<file path="src/rtl/pwm_capture_pkg.sv">
// ---------------------------------------------------------------------------
// pwm_pkg
// Shared definitions for the PWM capture block and its 8-bit PWM generator
// counterpart: FSM state encoding, default counter width / timeout and the
// nominal generator period.
// ---------------------------------------------------------------------------
package pwm_pkg;

    localparam int DEF_CNT_W       = 16;
    localparam int DEF_TIMEOUT     = 512;
    localparam int DEF_SYNC_STAGES = 2;

    // Period of the 8-bit PWM generator, in clk cycles.
    localparam int PWM_PERIOD      = 256;

    typedef enum logic [1:0] {
        DISABLED  = 2'd0,   // capture off, accumulators cleared
        ARMING    = 2'd1,   // waiting for the first rising edge
        MEASURING = 2'd2    // timing a period between two rising edges
    } pwm_state_t;

endpackage

</file>
<file path="src/rtl/pwm_capture_if.sv">
// ---------------------------------------------------------------------------
// pwm_capture_if
// Signal bundle between a PWM capture block and its user.
//   enable       capture enable (user -> capture)
//   pwm_in       PWM waveform, may be asynchronous (user -> capture)
//   high_cnt     high cycles of the last completed period
//   period_cnt   length of the last completed period
//   meas_valid   one-cycle pulse when high_cnt/period_cnt update
//   stuck        no rising edge seen for the timeout interval
//   stuck_level  synchronised input level when stuck was raised
// master: the user side; slave: the capture block.
// ---------------------------------------------------------------------------
interface pwm_capture_if #(
    parameter int CNT_W = pwm_pkg::DEF_CNT_W
);

    logic             enable;
    logic             pwm_in;
    logic [CNT_W-1:0] high_cnt;
    logic [CNT_W-1:0] period_cnt;
    logic             meas_valid;
    logic             stuck;
    logic             stuck_level;

    modport master (
        output enable,
        output pwm_in,
        input  high_cnt,
        input  period_cnt,
        input  meas_valid,
        input  stuck,
        input  stuck_level
    );

    modport slave (
        input  enable,
        input  pwm_in,
        output high_cnt,
        output period_cnt,
        output meas_valid,
        output stuck,
        output stuck_level
    );

endinterface

</file>
<file path="src/rtl/pwm_edge_sync.sv">
// ---------------------------------------------------------------------------
// pwm_edge_sync
// Brings an asynchronous PWM input into the clk domain and flags rising edges.
//   clk      system clock
//   rst      synchronous active-low reset (clears every flop)
//   pwm_in   raw PWM input
//   pwm_s    synchronised level (last stage of the chain)
//   rise     pwm_s is high and was low in the previous cycle
// Rising and falling transitions travel through the same chain, so measured
// high and period times carry no relative offset.
// ---------------------------------------------------------------------------
module pwm_edge_sync #(
    parameter int SYNC_STAGES = 2   // must be >= 2
) (
    input  logic clk,
    input  logic rst,
    input  logic pwm_in,
    output logic pwm_s,
    output logic rise
);

    logic [SYNC_STAGES-1:0] sync_reg;
    logic                   pwm_d_reg;

    always_ff @(posedge clk) begin
        if (!rst) begin
            sync_reg  <= '0;
            pwm_d_reg <= 1'b0;
        end else begin
            sync_reg  <= {sync_reg[SYNC_STAGES-2:0], pwm_in};
            pwm_d_reg <= sync_reg[SYNC_STAGES-1];
        end
    end

    assign pwm_s = sync_reg[SYNC_STAGES-1];
    assign rise  = pwm_s & ~pwm_d_reg;

endmodule

</file>
<file path="src/rtl/pwm_capture.sv">
// ---------------------------------------------------------------------------
// pwm_capture
// Measures an incoming PWM waveform: per period (rising edge to rising edge)
// it reports the number of high cycles and the period length, with a
// one-cycle meas_valid pulse. A missing rising edge for TIMEOUT cycles raises
// stuck and records the input level at that moment.
//   clk    system clock
//   rst    synchronous active-low reset
//   bus    pwm_capture_if.slave: enable, pwm_in in; high_cnt, period_cnt,
//          meas_valid, stuck, stuck_level out
// TIMEOUT must lie in [2, 2^CNT_W-1]; the timeout then always fires before
// an accumulator could reach saturation.
// ---------------------------------------------------------------------------
module pwm_capture
    import pwm_pkg::*;
#(
    parameter int CNT_W       = DEF_CNT_W,
    parameter int TIMEOUT     = DEF_TIMEOUT,
    parameter int SYNC_STAGES = DEF_SYNC_STAGES
) (
    input  logic          clk,
    input  logic          rst,
    pwm_capture_if.slave  bus
);

    localparam logic [CNT_W-1:0] CNT_ONE  = CNT_W'(1);
    localparam logic [CNT_W-1:0] CNT_MAX  = '1;
    localparam logic [CNT_W-1:0] TMO_LAST = CNT_W'(TIMEOUT - 1);

    logic pwm_s;
    logic rise;

    pwm_edge_sync #(
        .SYNC_STAGES (SYNC_STAGES)
    ) u_edge_sync (
        .clk    (clk),
        .rst    (rst),
        .pwm_in (bus.pwm_in),
        .pwm_s  (pwm_s),
        .rise   (rise)
    );

    pwm_state_t       state_reg,       state_next;
    logic [CNT_W-1:0] high_acc_reg,    high_acc_next;
    logic [CNT_W-1:0] period_acc_reg,  period_acc_next;
    logic [CNT_W-1:0] tmo_reg,         tmo_next;
    logic [CNT_W-1:0] high_cnt_reg,    high_cnt_next;
    logic [CNT_W-1:0] period_cnt_reg,  period_cnt_next;
    logic             meas_valid_reg,  meas_valid_next;
    logic             stuck_reg,       stuck_next;
    logic             stuck_level_reg, stuck_level_next;

    // tmo_reg counts cycles since the last rise (or since entering ARMING);
    // it is cleared at those points, so the last count value before expiry
    // is TIMEOUT-1.
    logic timeout_hit;
    assign timeout_hit = (tmo_reg == TMO_LAST);

    function automatic logic [CNT_W-1:0] sat_inc(input logic [CNT_W-1:0] v);
        return (v == CNT_MAX) ? v : v + CNT_ONE;
    endfunction

    // State register
    always_ff @(posedge clk) begin
        if (!rst) begin
            state_reg <= DISABLED;
        end else begin
            state_reg <= state_next;
        end
    end

    // Next-state and datapath
    always_comb begin
        state_next       = state_reg;
        high_acc_next    = high_acc_reg;
        period_acc_next  = period_acc_reg;
        tmo_next         = tmo_reg;
        high_cnt_next    = high_cnt_reg;
        period_cnt_next  = period_cnt_reg;
        meas_valid_next  = 1'b0;
        stuck_next       = stuck_reg;
        stuck_level_next = stuck_level_reg;

        if (!bus.enable) begin
            // Results and stuck_level hold; everything else restarts.
            state_next      = DISABLED;
            high_acc_next   = '0;
            period_acc_next = '0;
            tmo_next        = '0;
            stuck_next      = 1'b0;
        end else begin
            case (state_reg)
                DISABLED: begin
                    state_next      = ARMING;
                    high_acc_next   = '0;
                    period_acc_next = '0;
                    tmo_next        = '0;
                end

                ARMING: begin
                    if (rise) begin
                        // First edge only starts the window; no result yet.
                        state_next      = MEASURING;
                        high_acc_next   = CNT_ONE;
                        period_acc_next = CNT_ONE;
                        tmo_next        = '0;
                        stuck_next      = 1'b0;
                    end else if (timeout_hit) begin
                        stuck_next       = 1'b1;
                        stuck_level_next = pwm_s;
                        high_acc_next    = '0;
                        period_acc_next  = '0;
                        tmo_next         = '0;
                    end else begin
                        tmo_next = tmo_reg + CNT_ONE;
                    end
                end

                MEASURING: begin
                    // A rise in the same cycle as expiry takes priority.
                    if (rise) begin
                        high_cnt_next   = high_acc_reg;
                        period_cnt_next = period_acc_reg;
                        meas_valid_next = 1'b1;
                        high_acc_next   = CNT_ONE;
                        period_acc_next = CNT_ONE;
                        tmo_next        = '0;
                    end else if (timeout_hit) begin
                        state_next       = ARMING;
                        stuck_next       = 1'b1;
                        stuck_level_next = pwm_s;
                        high_acc_next    = '0;
                        period_acc_next  = '0;
                        tmo_next         = '0;
                    end else begin
                        period_acc_next = sat_inc(period_acc_reg);
                        if (pwm_s) begin
                            high_acc_next = sat_inc(high_acc_reg);
                        end
                        tmo_next = tmo_reg + CNT_ONE;
                    end
                end

                default: begin
                    state_next = DISABLED;
                end
            endcase
        end
    end

    always_ff @(posedge clk) begin
        if (!rst) begin
            high_acc_reg    <= '0;
            period_acc_reg  <= '0;
            tmo_reg         <= '0;
            high_cnt_reg    <= '0;
            period_cnt_reg  <= '0;
            meas_valid_reg  <= 1'b0;
            stuck_reg       <= 1'b0;
            stuck_level_reg <= 1'b0;
        end else begin
            high_acc_reg    <= high_acc_next;
            period_acc_reg  <= period_acc_next;
            tmo_reg         <= tmo_next;
            high_cnt_reg    <= high_cnt_next;
            period_cnt_reg  <= period_cnt_next;
            meas_valid_reg  <= meas_valid_next;
            stuck_reg       <= stuck_next;
            stuck_level_reg <= stuck_level_next;
        end
    end

    assign bus.high_cnt    = high_cnt_reg;
    assign bus.period_cnt  = period_cnt_reg;
    assign bus.meas_valid  = meas_valid_reg;
    assign bus.stuck       = stuck_reg;
    assign bus.stuck_level = stuck_level_reg;

endmodule

</file>
<file path="src/flat_wrapper.sv">
// flat-port wrapper written by rule: the top's interface ports become plain ports
module pwm_capture_flat import pwm_pkg::*;
#(
    parameter int CNT_W       = DEF_CNT_W,
    parameter int TIMEOUT     = DEF_TIMEOUT,
    parameter int SYNC_STAGES = DEF_SYNC_STAGES
)
  (clk, rst, bus_enable, bus_pwm_in, bus_high_cnt, bus_period_cnt, bus_meas_valid, bus_stuck, bus_stuck_level);
  pwm_capture_if #(.CNT_W(CNT_W)) bus_i ();
  input  logic clk;
  input  logic rst;
  input wire logic [$bits(bus_i.enable)-1:0] bus_enable;
  input wire logic [$bits(bus_i.pwm_in)-1:0] bus_pwm_in;
  output wire logic [$bits(bus_i.high_cnt)-1:0] bus_high_cnt;
  output wire logic [$bits(bus_i.period_cnt)-1:0] bus_period_cnt;
  output wire logic [$bits(bus_i.meas_valid)-1:0] bus_meas_valid;
  output wire logic [$bits(bus_i.stuck)-1:0] bus_stuck;
  output wire logic [$bits(bus_i.stuck_level)-1:0] bus_stuck_level;
  assign bus_i.enable = bus_enable;
  assign bus_i.pwm_in = bus_pwm_in;
  assign bus_high_cnt = bus_i.high_cnt;
  assign bus_period_cnt = bus_i.period_cnt;
  assign bus_meas_valid = bus_i.meas_valid;
  assign bus_stuck = bus_i.stuck;
  assign bus_stuck_level = bus_i.stuck_level;
  pwm_capture #(.CNT_W(CNT_W), .TIMEOUT(TIMEOUT), .SYNC_STAGES(SYNC_STAGES)) u_core (.clk(clk), .rst(rst), .bus(bus_i));
endmodule
</file>
<file path="config.mk">
export PLATFORM = asap7
export DESIGN_NAME = pwm_capture_flat
export DESIGN_NICKNAME = d
export VERILOG_FILES = /design/src/rtl/pwm_capture_pkg.sv /design/src/rtl/pwm_capture_if.sv /design/src/rtl/pwm_edge_sync.sv /design/src/rtl/pwm_capture.sv /design/src/flat_wrapper.sv
export SDC_FILE = /design/constraint.sdc
export NUM_CORES = 1
export LEC_CHECK = 0
export BUFFER_PORTS_ARGS = -buffer_cell BUFx4_ASAP7_75t_R
export CAP_MARGIN = 25
export CELL_PAD_IN_SITES_DETAIL_PLACEMENT = 0
export CELL_PAD_IN_SITES_GLOBAL_PLACEMENT = 1
export CORE_ASPECT_RATIO = 0.6
export CORE_MARGIN = 1.5
export CORE_UTILIZATION = 43
export CORNER = BC
export CTS_CLUSTER_DIAMETER = 20
export DETAILED_ROUTE_END_ITERATION = 10
export PLACE_DENSITY_LB_ADDON = 0.1
export REMOVE_ABC_BUFFERS = 1
export SETUP_SLACK_MARGIN = 50.0
export SLEW_MARGIN = 10
export SYNTH_ARGS = -nofsm -noshare
export SYNTH_HDL_FRONTEND = slang
export SYNTH_SLANG_ARGS = --single-unit
</file>
<file path="constraint.sdc">
# times in ps, capacitances in fF
create_clock -name clk -period 240 [get_ports clk]
set_input_delay 24 -clock clk [delete_from_list [all_inputs] [get_ports clk]]
set_output_delay 24 -clock clk [all_outputs]
set_load 3 [all_outputs]
</file>
==> summary.txt, run 1 <==
Outcome = finished clean
Num CTS Buffers = 9
GP Congestion = 0.554
WL/cell = 1.83 um
Final core occ = 54.9%
Combinational share of power = 4.8%
Skew-Pair Late Insertion Delay = 49 ps
Relative slew slack = 77.8%
Die area = 222 um2
I/O pin total = 39
Crit path buf inv count = 1
Clock transition at path regs = 19 ps
CP arrival = 273 ps
Most used DFF post-synth = DFFHQNx1
CP startpoint kind = register
Mapped cell area = 60.1 um2
H-tree depth = 3
Max-cap violation count = 0
Fill cell count = 678
Maximum buffer depth of the clock tree = 2
# diodes = 0
Hold depth = 3
PD cells = 13800 nW/um2
Core area = 136 um2
CP Launch Point = u_core.period_acc_reg[2]$_SDFFE_PN0P_
Placed cells = 593
Internal reg-to-reg setup slack = 14 ps
Cells along the critical path = OR5x1 > OR4x2 > OR5x1 > NOR3x2 > BUFx6f > NOR2x2 > AO32x1
Post-synth cell types = 34
Slowest Stage Delay on Critical Path = 40 ps
Finished Layout Cells = 645
Post-synth top area share = 42.7%
IR drop worst, VDD = 0.00440 V
Yosys warns = 1
Compound-Gate Fraction of Synth Area = 19.7%
Synth Register Bits = 88
Setup TNS = 0 ps
Type of the worst setup path = reg -> reg
Nets = 580
CP dominant cell by count = OR5x1
Initial Utilization = 44.3%
Final Hold Viols = 0
Asr flop ratio synth = 0%
Nature of the critical path endpoint = register
Layout area overhead = 24.1%
Vias in the first global route = 3966
Pre-CTS setup slack = 4.93 ps
Clk root buf = BUFx4
Initial detailed-routing violation count = 100
Net Sw Frac = 21.0%
Part of the power in registers = 53.8%
Worst Hold Class = in -> reg
Residual DRC = 0
Area contributors post-synth = DFFHQNx1, OA211x2, NAND2x1
Worst reg2reg startpoint = u_core.period_acc_reg[2]$_SDFFE_PN0P_
Vias = 4431
Setup Skew = 3.39 ps
Leak = 57.7 nW
Critical Path End = u_core.period_acc_reg[4]$_SDFFE_PN0P_
Period utilisation layout = 94.1%
Antenna Nets Post-Route = 0
Final setup fails = 0
Post-layout min period = 226 ps
Clk pwr share = 41.4%
Fmax = 4430 MHz
Post-DP HPWL = 777 um
Post-synthesis adder-cell area fraction = 0%
Post-route worst setup slack = 14.0 ps
CP required = 287 ps
Worst Reg-to-Reg Cells = 7
Hold wc startpoint = bus_pwm_in
Slew Limit Fails = 0
Switch Pwr = 0.215 mW
Port Buf Inserts = 38
Via density per instance = 6.87
CP max-delay cell = DFFHQNx1
First-pass GRT wire length = 1900 um
CTS tree = done
Final WL = 1180 um
DR pass1 iterations = 4
Unrepaired setup endpoints after global routing = yes
Cell-internal power = 0.812 mW
Row count = 33
Simple-gate share of the synthesized area = 27.3%
Area leader, netlist = DFFHQNx1
Largest family of logic cells by synthesized area = simple AND/OR/NAND/NOR gates
Crit path depth = 7
Slew @ Worst Pin = 71.1 ps
CTS Sinks = 88
Reg2reg end = u_core.period_acc_reg[4]$_SDFFE_PN0P_
Die width = 18.3 um
Critical path fanouts, max = 10
CP top delay family = simple AND/OR/NAND/NOR gates
Post-synthesis xor/xnor area fraction = 2.14%
Sequential-to-total area share from yosys stat = 42.7%
Largest net degree at the start of global routing = 39
Syn Inst Count = 470
GRT Overall Usage = 6.40%
Total gr overflow = 0
Share of layout cells above drive strength 1 = 42.5%
Die Span Y = 12.2 um
Syn Area/Cell = 0.128 um2
worst reg2reg max path, stage by stage, from the launching register on:
cell,delay (ps)
DFFHQNx1,40
OR5x1,39
OR4x2,34
OR5x1,37
NOR3x2,14
BUFx6f,17
NOR2x2,16
AO32x1,27
area by class of cell:
cell class	count	area [um2]	area share (%)
inverters	68	2.99	4.01
flip-flops and latches	88	25.7	34.5
clock buffers	14	2.17	2.91
multi-input cells	291	30.3	40.7
well taps	66	1.92	2.58
repair buffers	118	11.4	15.4
cells in the mapped netlist, types with 2 or more instances:
library cell / number
DFFHQNx1: 88
INVx1: 68
NAND2x1: 44
OA211x2: 35
AND3x1: 32
OR3x1: 32
AND2x2: 26
BUFx2: 23
OA21x2: 16
AO32x1: 15
AO21x1: 14
OAI21x1: 13
AND4x1: 9
OR2x2: 9
NOR2x1: 8
OR4x1: 8
XOR2x2: 6
OR5x1: 4
AOI21x1: 2
AOI221x1: 2
NOR3x1: 2
XNOR2x2: 2
timing repair:
action                                 in CTS  in global routing
gates resized for setup                    14                  6
hold buffers                                1                  0
setup buffers                              20                 12
pin swaps                                  18                 15
endpoints found under the hold margin       1                  0
cloned                                      3                  2
setup endpoints to repair                  79                 78
how the worst min path moves through the flow:
stage	end	slack (ps)
CTS	u_core.u_edge_sync.sync_reg[0]$_SDFF_PN0_	2
global route	u_core.u_edge_sync.sync_reg[0]$_SDFF_PN0_	0.6
global placement	u_core.u_edge_sync.sync_reg[1]$_SDFF_PN0_	42
finish	u_core.u_edge_sync.sync_reg[0]$_SDFF_PN0_	3
detailed placement	u_core.u_edge_sync.sync_reg[1]$_SDFF_PN0_	42
floorplan	u_core.u_edge_sync.pwm_d_reg$_SDFF_PN0_	26
power groups by stage:
stage          Sequential [mW]  Clock [mW]  Combinational, mW
2_1_floorplan            0.575           0             0.0274
3_3_place_gp             0.574           0             0.0409
3_5_place_dp             0.574           0             0.0408
4_1_cts                  0.552       0.430             0.0479
5_1_grt                  0.552       0.447             0.0516
6_report                 0.553       0.426             0.0492
metal layers:
| metal | routed length (um) | vias up | GRT usage (%) | part of all wire (%) |
|---|---|---|---|---|
| M7 | 0 | - | 0 | 0 |
| M6 | 0 | 0 | 0 | 0 |
| M5 | 24 | 0 | 1.34 | 2.0 |
| M4 | 77 | 31 | 2.29 | 6.5 |
| M3 | 517 | 183 | 11.6 | 44 |
| M2 | 563 | 2388 | 16.0 | 48 |
| M1 | - | 1829 | - | - |
cell families after synthesis:
group,count (synthesis)
AOI/OAI and AO/OA,103
DFF,88
xor gates and xnor gates,8
buffers and inverters,93
and+or+nand+nor,178
cells in the final DEF (no fill, tap or decap), types with 18 or more instances in the layout:
master,count
DFFHQNx1,86
BUFx3,71
INVx1,67
BUFx4,47
NAND2x1,43
OA211x2,35
OR3x1,32
AND3x1,30
AND2x2,25
OA21x2,18
per-stage QoR:
step	instance area [um2]	total power [mW]	hold WS (ps)
3_3_place_gp	68.2	0.615	42.1
5_1_grt	74.5	1.05	0.615
3_5_place_dp	68.2	0.615	41.6
2_1_floorplan	58.2	0.602	26.2
6_report	74.5	1.03	2.93
4_1_cts	73.0	1.03	1.61
Note: power is estimated with default switching activity, not from simulation.
==> run 2, diff against run 1 <==
Settings changed: CORE_UTILIZATION 43 to 47.
Clock period 240 ps to 250 ps, I/O delays scaled along.
==> run 2 against run 1 <==
Setup slack better by 5.9 ps. Clock skew is 0.44 ps higher. Via count is 1.2% higher. Clock power is 13% lower. Register-to-register slack better by 6 ps. Design area is 1.2% lower. Flip-flop and latch count stayed put. Fmax is 1.8% lower. Worst hold slack better by 2.7 ps. Critical path depth stayed put. Non-clock buffer count is 8 lower. Critical path type unchanged. Highest routed layer unchanged.
==> summary.txt, run 2 (synthesis gave the netlist of run 1 again) <==
Hold endpoint = u_core.high_acc_reg[12]$_SDFFE_PN0P_
Clk root buf = BUFx4
DR pass1 iterations = 4
Combinational share of power = 5.1%
Clk pwr share = 39.2%
Worst reg2reg startpoint = u_core.period_acc_reg[2]$_SDFFE_PN0P_
Worst Reg-to-Reg Cells = 7
Post-DP HPWL = 761 um
M4 Routed Length = 91 um
Relative slew slack = 76.8%
Hold wc startpoint = bus_enable
Via density per instance = 7.07
Unrepaired setup endpoints after global routing = yes
Clock transition at path regs = 21 ps
Skew-Pair Late Insertion Delay = 49 ps
Die area = 207 um2
CTS tree = done
Vias in the first global route = 3992
Core area = 122 um2
PD cells = 12900 nW/um2
Slew @ Worst Pin = 74.2 ps
Row count = 31
CP required = 290 ps
Die width = 17.6 um
CTS Sinks = 88
Net Sw Frac = 22.7%
Die Span Y = 11.8 um
Antenna Nets Post-Route = 0
Total power = 0.950 mW
Initial detailed-routing violation count = 104
WL M3 = 511 um
Total gr overflow = 0
Type of the worst setup path = reg -> reg
Nets = 571
Final setup fails = 0
CP startpoint kind = register
Nature of the critical path endpoint = register
# diodes = 0
Setup TNS = 0 ps
Fmax = 4350 MHz
Cell-internal power = 0.734 mW
Port Buf Inserts = 38
Initial Utilization = 49.2%
CP arrival = 270 ps
Finished Layout Cells = 634
Largest net degree at the start of global routing = 42
Layout area overhead = 22.6%
Period utilisation layout = 92.0%
Leak = 56.8 nW
Placed cells = 583
Critical path fanouts, max = 4
Setup Skew = 3.83 ps
Part of the power in registers = 55.8%
Residual DRC = 0
Share of layout cells above drive strength 1 = 41.6%
Fill cell count = 670
Switch Pwr = 0.216 mW
Most frequent cells in the layout = DFFHQNx1, INVx1, BUFx3, BUFx4, NAND2x1
Final WL = 1150 um
Maximum buffer depth of the clock tree = 2
Slew Limit Fails = 0
Outcome = finished clean
H-tree depth = 3
GP Congestion = 0.568
Max-cap violation count = 0
WL/cell = 1.82 um
Final Hold Viols = 0
Most common cell after layout, fill and taps aside = DFFHQNx1
I/O pin total = 39
Num CTS Buffers = 9
Hold depth = 3
Vias = 4484
IR drop worst, VDD = 0.00350 V
Worst Hold Class = in -> reg
Post-layout min period = 230 ps
GRT Overall Usage = 6.83%
Internal reg-to-reg setup slack = 20 ps
WL M2 = 524 um
Reg2reg end = u_core.period_acc_reg[3]$_SDFFE_PN0P_
First-pass GRT wire length = 1860 um
## run 2: changes by cell type in the layout (fill, tap and decap cells not counted), moves of 2 or more
cell / previous run / this run
BUFx12: 3 / 1
BUFx2: 1 / 4
BUFx3: 71 / 53
BUFx6f: 7 / 16
INVx3: 0 / 2
## run 2: through the flow
step / cell area (um2) / hold WS (ps) / setup slack (ps) / util [%]
5_1_grt: 73.6 / 4.57 / 12.4 / 60.3
2_1_floorplan: 58.2 / 27.2 / -61.1 / -
6_report: 73.6 / 5.68 / 20.0 / 60.3
4_1_cts: 72.8 / 1.74 / 20.9 / 59.6
3_5_place_dp: 67.5 / 42.3 / 7.04 / 55.4
3_3_place_gp: 67.5 / 41.6 / 10.5 / 55.4
## run 2: final cells by class
cell class	instances	area, um2	share of cell area (%)
clock buffers	13	1.74	2.36
clock inverters	3	0.248	0.337
inverters	68	2.99	4.06
multi-input cells	290	30.1	40.8
flip-flops and latches	88	25.7	34.9
well taps	62	1.81	2.45
repair buffers	110	11.1	15.1
## run 2: power groups by stage
stage / combinational [mW] / sequential (mW) / clock, mW
6_report: 0.0480 / 0.530 / 0.372
5_1_grt: 0.0498 / 0.530 / 0.392
4_1_cts: 0.0453 / 0.530 / 0.377
3_5_place_dp: 0.0388 / 0.551 / 0
3_3_place_gp: 0.0385 / 0.551 / 0
2_1_floorplan: 0.0263 / 0.552 / 0
## run 2: what timing repair did
item                                   4_1_cts  5_1_grt
pin swaps                                   21       14
setup buffers                               26        5
resized for setup                           15       11
setup endpoints to repair                   48       44
gates cloned                                 2        0
endpoints found under the hold margin        1        1
hold buffers                                 1        1
## run 2: layer usage
metal,up-vias,track usage (%),share of wire [%]
M7,-,0,0
M6,0,0,0
M5,0,1.42,2.2
M4,25,2.55,7.9
M3,207,12.5,44
M2,2442,16.8,45
M1,1810,-,-
## run 2: worst max-delay path, cell delays in order (launching register included)
cell	delay (ps)
DFFHQNx1	40
OR5x1	39
OR4x2	34
OR5x1	37
NOR3x2	19
BUFx3	19
OR3x1	13
OA211x2	20
## run 2: worst max path at each step
stage | start | end | slack (ps) | depth (start not counted)
global placement | u_core.period_acc_reg[4]$_SDFFE_PN0P_ | u_core.period_acc_reg[9]$_SDFFE_PN0P_ | 10 | 7
CTS | u_core.period_acc_reg[0]$_SDFFE_PN0P_ | u_core.period_acc_reg[6]$_SDFFE_PN0P_ | 21 | 7
detailed placement | u_core.period_acc_reg[4]$_SDFFE_PN0P_ | u_core.period_acc_reg[9]$_SDFFE_PN0P_ | 7 | 7
floorplan | u_core.state_reg[1]$_SDFFE_PN0P_ | u_core.bus.high_cnt[0]$_SDFFE_PN0P_ | -61 | 4
global route | u_core.period_acc_reg[2]$_SDFFE_PN0P_ | u_core.period_acc_reg[4]$_SDFFE_PN0P_ | 12 | 7
finish | u_core.period_acc_reg[2]$_SDFFE_PN0P_ | u_core.period_acc_reg[3]$_SDFFE_PN0P_ | 20 | 7
==> run 3, diff against run 2 <==
Settings changed: PLACE_DENSITY from default to 0.92, PLACE_DENSITY_LB_ADDON 0.1 to default.
==> run 3 against run 2 <==
Global-route usage down 0.24 points. Fmax up 2.3%. Worst hold slack worse by 1.7 ps. Non-clock buffer count down 18. Design area down 2.4%. Sequential share of layout area up 0.87 points. Combinational power down 14%. First-iteration DRC count up 20%. Utilization down 1.5 points. Critical endpoint is now u_core.period_acc_reg[2]$_SDFFE_PN0P_. Largest cell class unchanged.
==> summary.txt, run 3 (synthesis gave the netlist of run 1 again) <==
Outcome = finished clean
Residual DRC = 0
GP Congestion = 0.574
Row count = 31
I/O pin total = 39
GRT Overall Usage = 6.58%
Share of layout cells above drive strength 1 = 39.2%
Total power = 0.993 mW
Register area = 25.7 um2
Nets = 553
Final setup fails = 0
Worst Reg-to-Reg Cells = 7
Worst Hold Class = in -> reg
H-tree depth = 3
Grt M2 use = 15.9%
Pre-CTS setup slack = 0.270 ps
Maximum buffer depth of the clock tree = 2
Setup Skew = 3.60 ps
IR drop worst, VDD = 0.00549 V
Vias in the first global route = 4028
Period utilisation layout = 89.9%
Crit path buf inv count = 1
Unrepaired setup endpoints after global routing = yes
Post-layout min period = 225 ps
Fill cell count = 618
Skew-Pair Late Insertion Delay = 48 ps
Initial detailed-routing violation count = 125
PD cells = 13800 nW/um2
Die area = 207 um2
Largest net degree at the start of global routing = 48
Die Span Y = 11.8 um
CP required = 292 ps
Hold depth = 3
M4 Resource Use GR = 2.78%
Max-cap violation count = 0
Nature of the critical path endpoint = register
Final WL = 1090 um
Hold wc startpoint = bus_pwm_in
CP max-delay cell = DFFHQNx1
Clock transition at path regs = 19 ps
M3 Use GR = 12.3%
Fmax = 4450 MHz
CP startpoint kind = register
Via density per instance = 7.06
Type of the worst setup path = reg -> reg
CP arrival = 267 ps
Final Hold Viols = 0
Most common cell after layout, fill and taps aside = DFFHQNx1
Internal reg-to-reg setup slack = 25 ps
Slew Limit Fails = 0
CP dominant cell by count = OR5x1
Num CTS Buffers = 9
WL/cell = 1.78 um
GRT Max-Usage Layer = M2
# diodes = 0
Reg2reg end = u_core.period_acc_reg[2]$_SDFFE_PN0P_
Core area = 122 um2
Post-DP HPWL = 742 um
Most frequent cells in the layout = DFFHQNx1, INVx1, BUFx4, BUFx3, NAND2x1
CTS Sinks = 88
Slowest Stage Delay on Critical Path = 40 ps
Dpl cell area = 66.6 um2
Setup TNS = 0 ps
Cells along the critical path = OR5x1 > OR4x2 > OR5x1 > NOR3x2 > BUFx6f > OA31x2 > OA21x2
Slew @ Worst Pin = 65.7 ps
Multi-input logic area = 30.0 um2
Post-route worst setup slack = 25.3 ps
CTS tree = done
Antenna Nets Post-Route = 0
Fin area = 71.9 um2
Clk root buf = BUFx4
Hold endpoint = u_core.u_edge_sync.sync_reg[0]$_SDFF_PN0_
Leak = 53.9 nW
Total gr overflow = 0
First-pass GRT wire length = 1820 um
Die width = 17.6 um
Port Buf Inserts = 38
DR pass1 iterations = 4
Layout area overhead = 19.6%
Vias = 4350
Initial Utilization = 49.2%
Worst reg2reg startpoint = u_core.period_acc_reg[0]$_SDFFE_PN0P_
Critical path fanouts, max = 8
Relative slew slack = 79.5%
CP top delay family = simple AND/OR/NAND/NOR gates
[run 3: cell types whose count changed in the layout (fill, tap and decap cells not counted), sizes merged]
cell / change
NOR2: +1
BUF: -17
OA21: -1
INV: -1
[run 3: where the power goes]
group	leakage (nW)	internal (mW)	total [mW]	switching, mW
clock	2.05	0.238	0.421	0.184
sequential	14.6	0.529	0.530	0.00167
combinational	37.2	0.0175	0.0411	0.0236
[run 3: metrics by stage]
step | hold slack, ps | utilization [%] | std cells
floorplan | 27.2 | - | 445
global placement | 41.4 | 54.6 | 575
detailed placement | 41.8 | 54.6 | 575
CTS | 3.22 | 58.3 | 609
global route | 2.28 | 58.9 | 616
finish | 4.02 | 58.9 | 616
[run 3: final cells by class]
| cell class | count | share of cell area, % |
|---|---|---|
| inverter | 68 | 4.14 |
| timing repair buffer | 92 | 12.5 |
| multi-input combinational | 290 | 41.8 |
| tap | 62 | 2.52 |
| sequential | 88 | 35.8 |
| clock inverter | 2 | 0.203 |
| clock buffer | 14 | 3.08 |
[run 3: repair_timing]
action / 4_1_cts / 5_1_grt
endpoints found under the hold margin: 1 / 0
hold buffers: 1 / 0
pin swaps: 9 / 16
setup buffers: 15 / 4
cloned: 2 / 3
setup endpoints to repair: 48 / 48
gates resized for setup: 14 / 5
[run 3: worst max-delay path by stage]
stage,from,endpoint,cells after the start
6_report,u_core.period_acc_reg[0]$_SDFFE_PN0P_,u_core.period_acc_reg[2]$_SDFFE_PN0P_,7
5_1_grt,u_core.period_acc_reg[0]$_SDFFE_PN0P_,u_core.period_acc_reg[7]$_SDFFE_PN0P_,7
4_1_cts,u_core.high_acc_reg[0]$_SDFFE_PN0P_,u_core.high_acc_reg[4]$_SDFFE_PN0P_,7
3_5_place_dp,u_core.period_acc_reg[4]$_SDFFE_PN0P_,u_core.period_acc_reg[7]$_SDFFE_PN0P_,6
3_3_place_gp,u_core.period_acc_reg[4]$_SDFFE_PN0P_,u_core.period_acc_reg[1]$_SDFFE_PN0P_,6
2_1_floorplan,u_core.state_reg[1]$_SDFFE_PN0P_,u_core.bus.high_cnt[0]$_SDFFE_PN0P_,4
[run 3: worst reg2reg max path: stages (launching register included)]
cell and delay, ps:
DFFHQNx1 40, OR5x1 37, OR4x2 34, OR5x1 40, NOR3x2 15, BUFx6f 18
OA31x2 21, OA21x2 15
[run 3: routing by layer]
| metal | part of all wire (%) | wire, um |
|---|---|---|
| M7 | 0 | 0 |
| M6 | 0 | 0 |
| M5 | 1.8 | 20 |
| M4 | 9.7 | 106 |
| M3 | 46 | 508 |
| M2 | 42 | 459 |
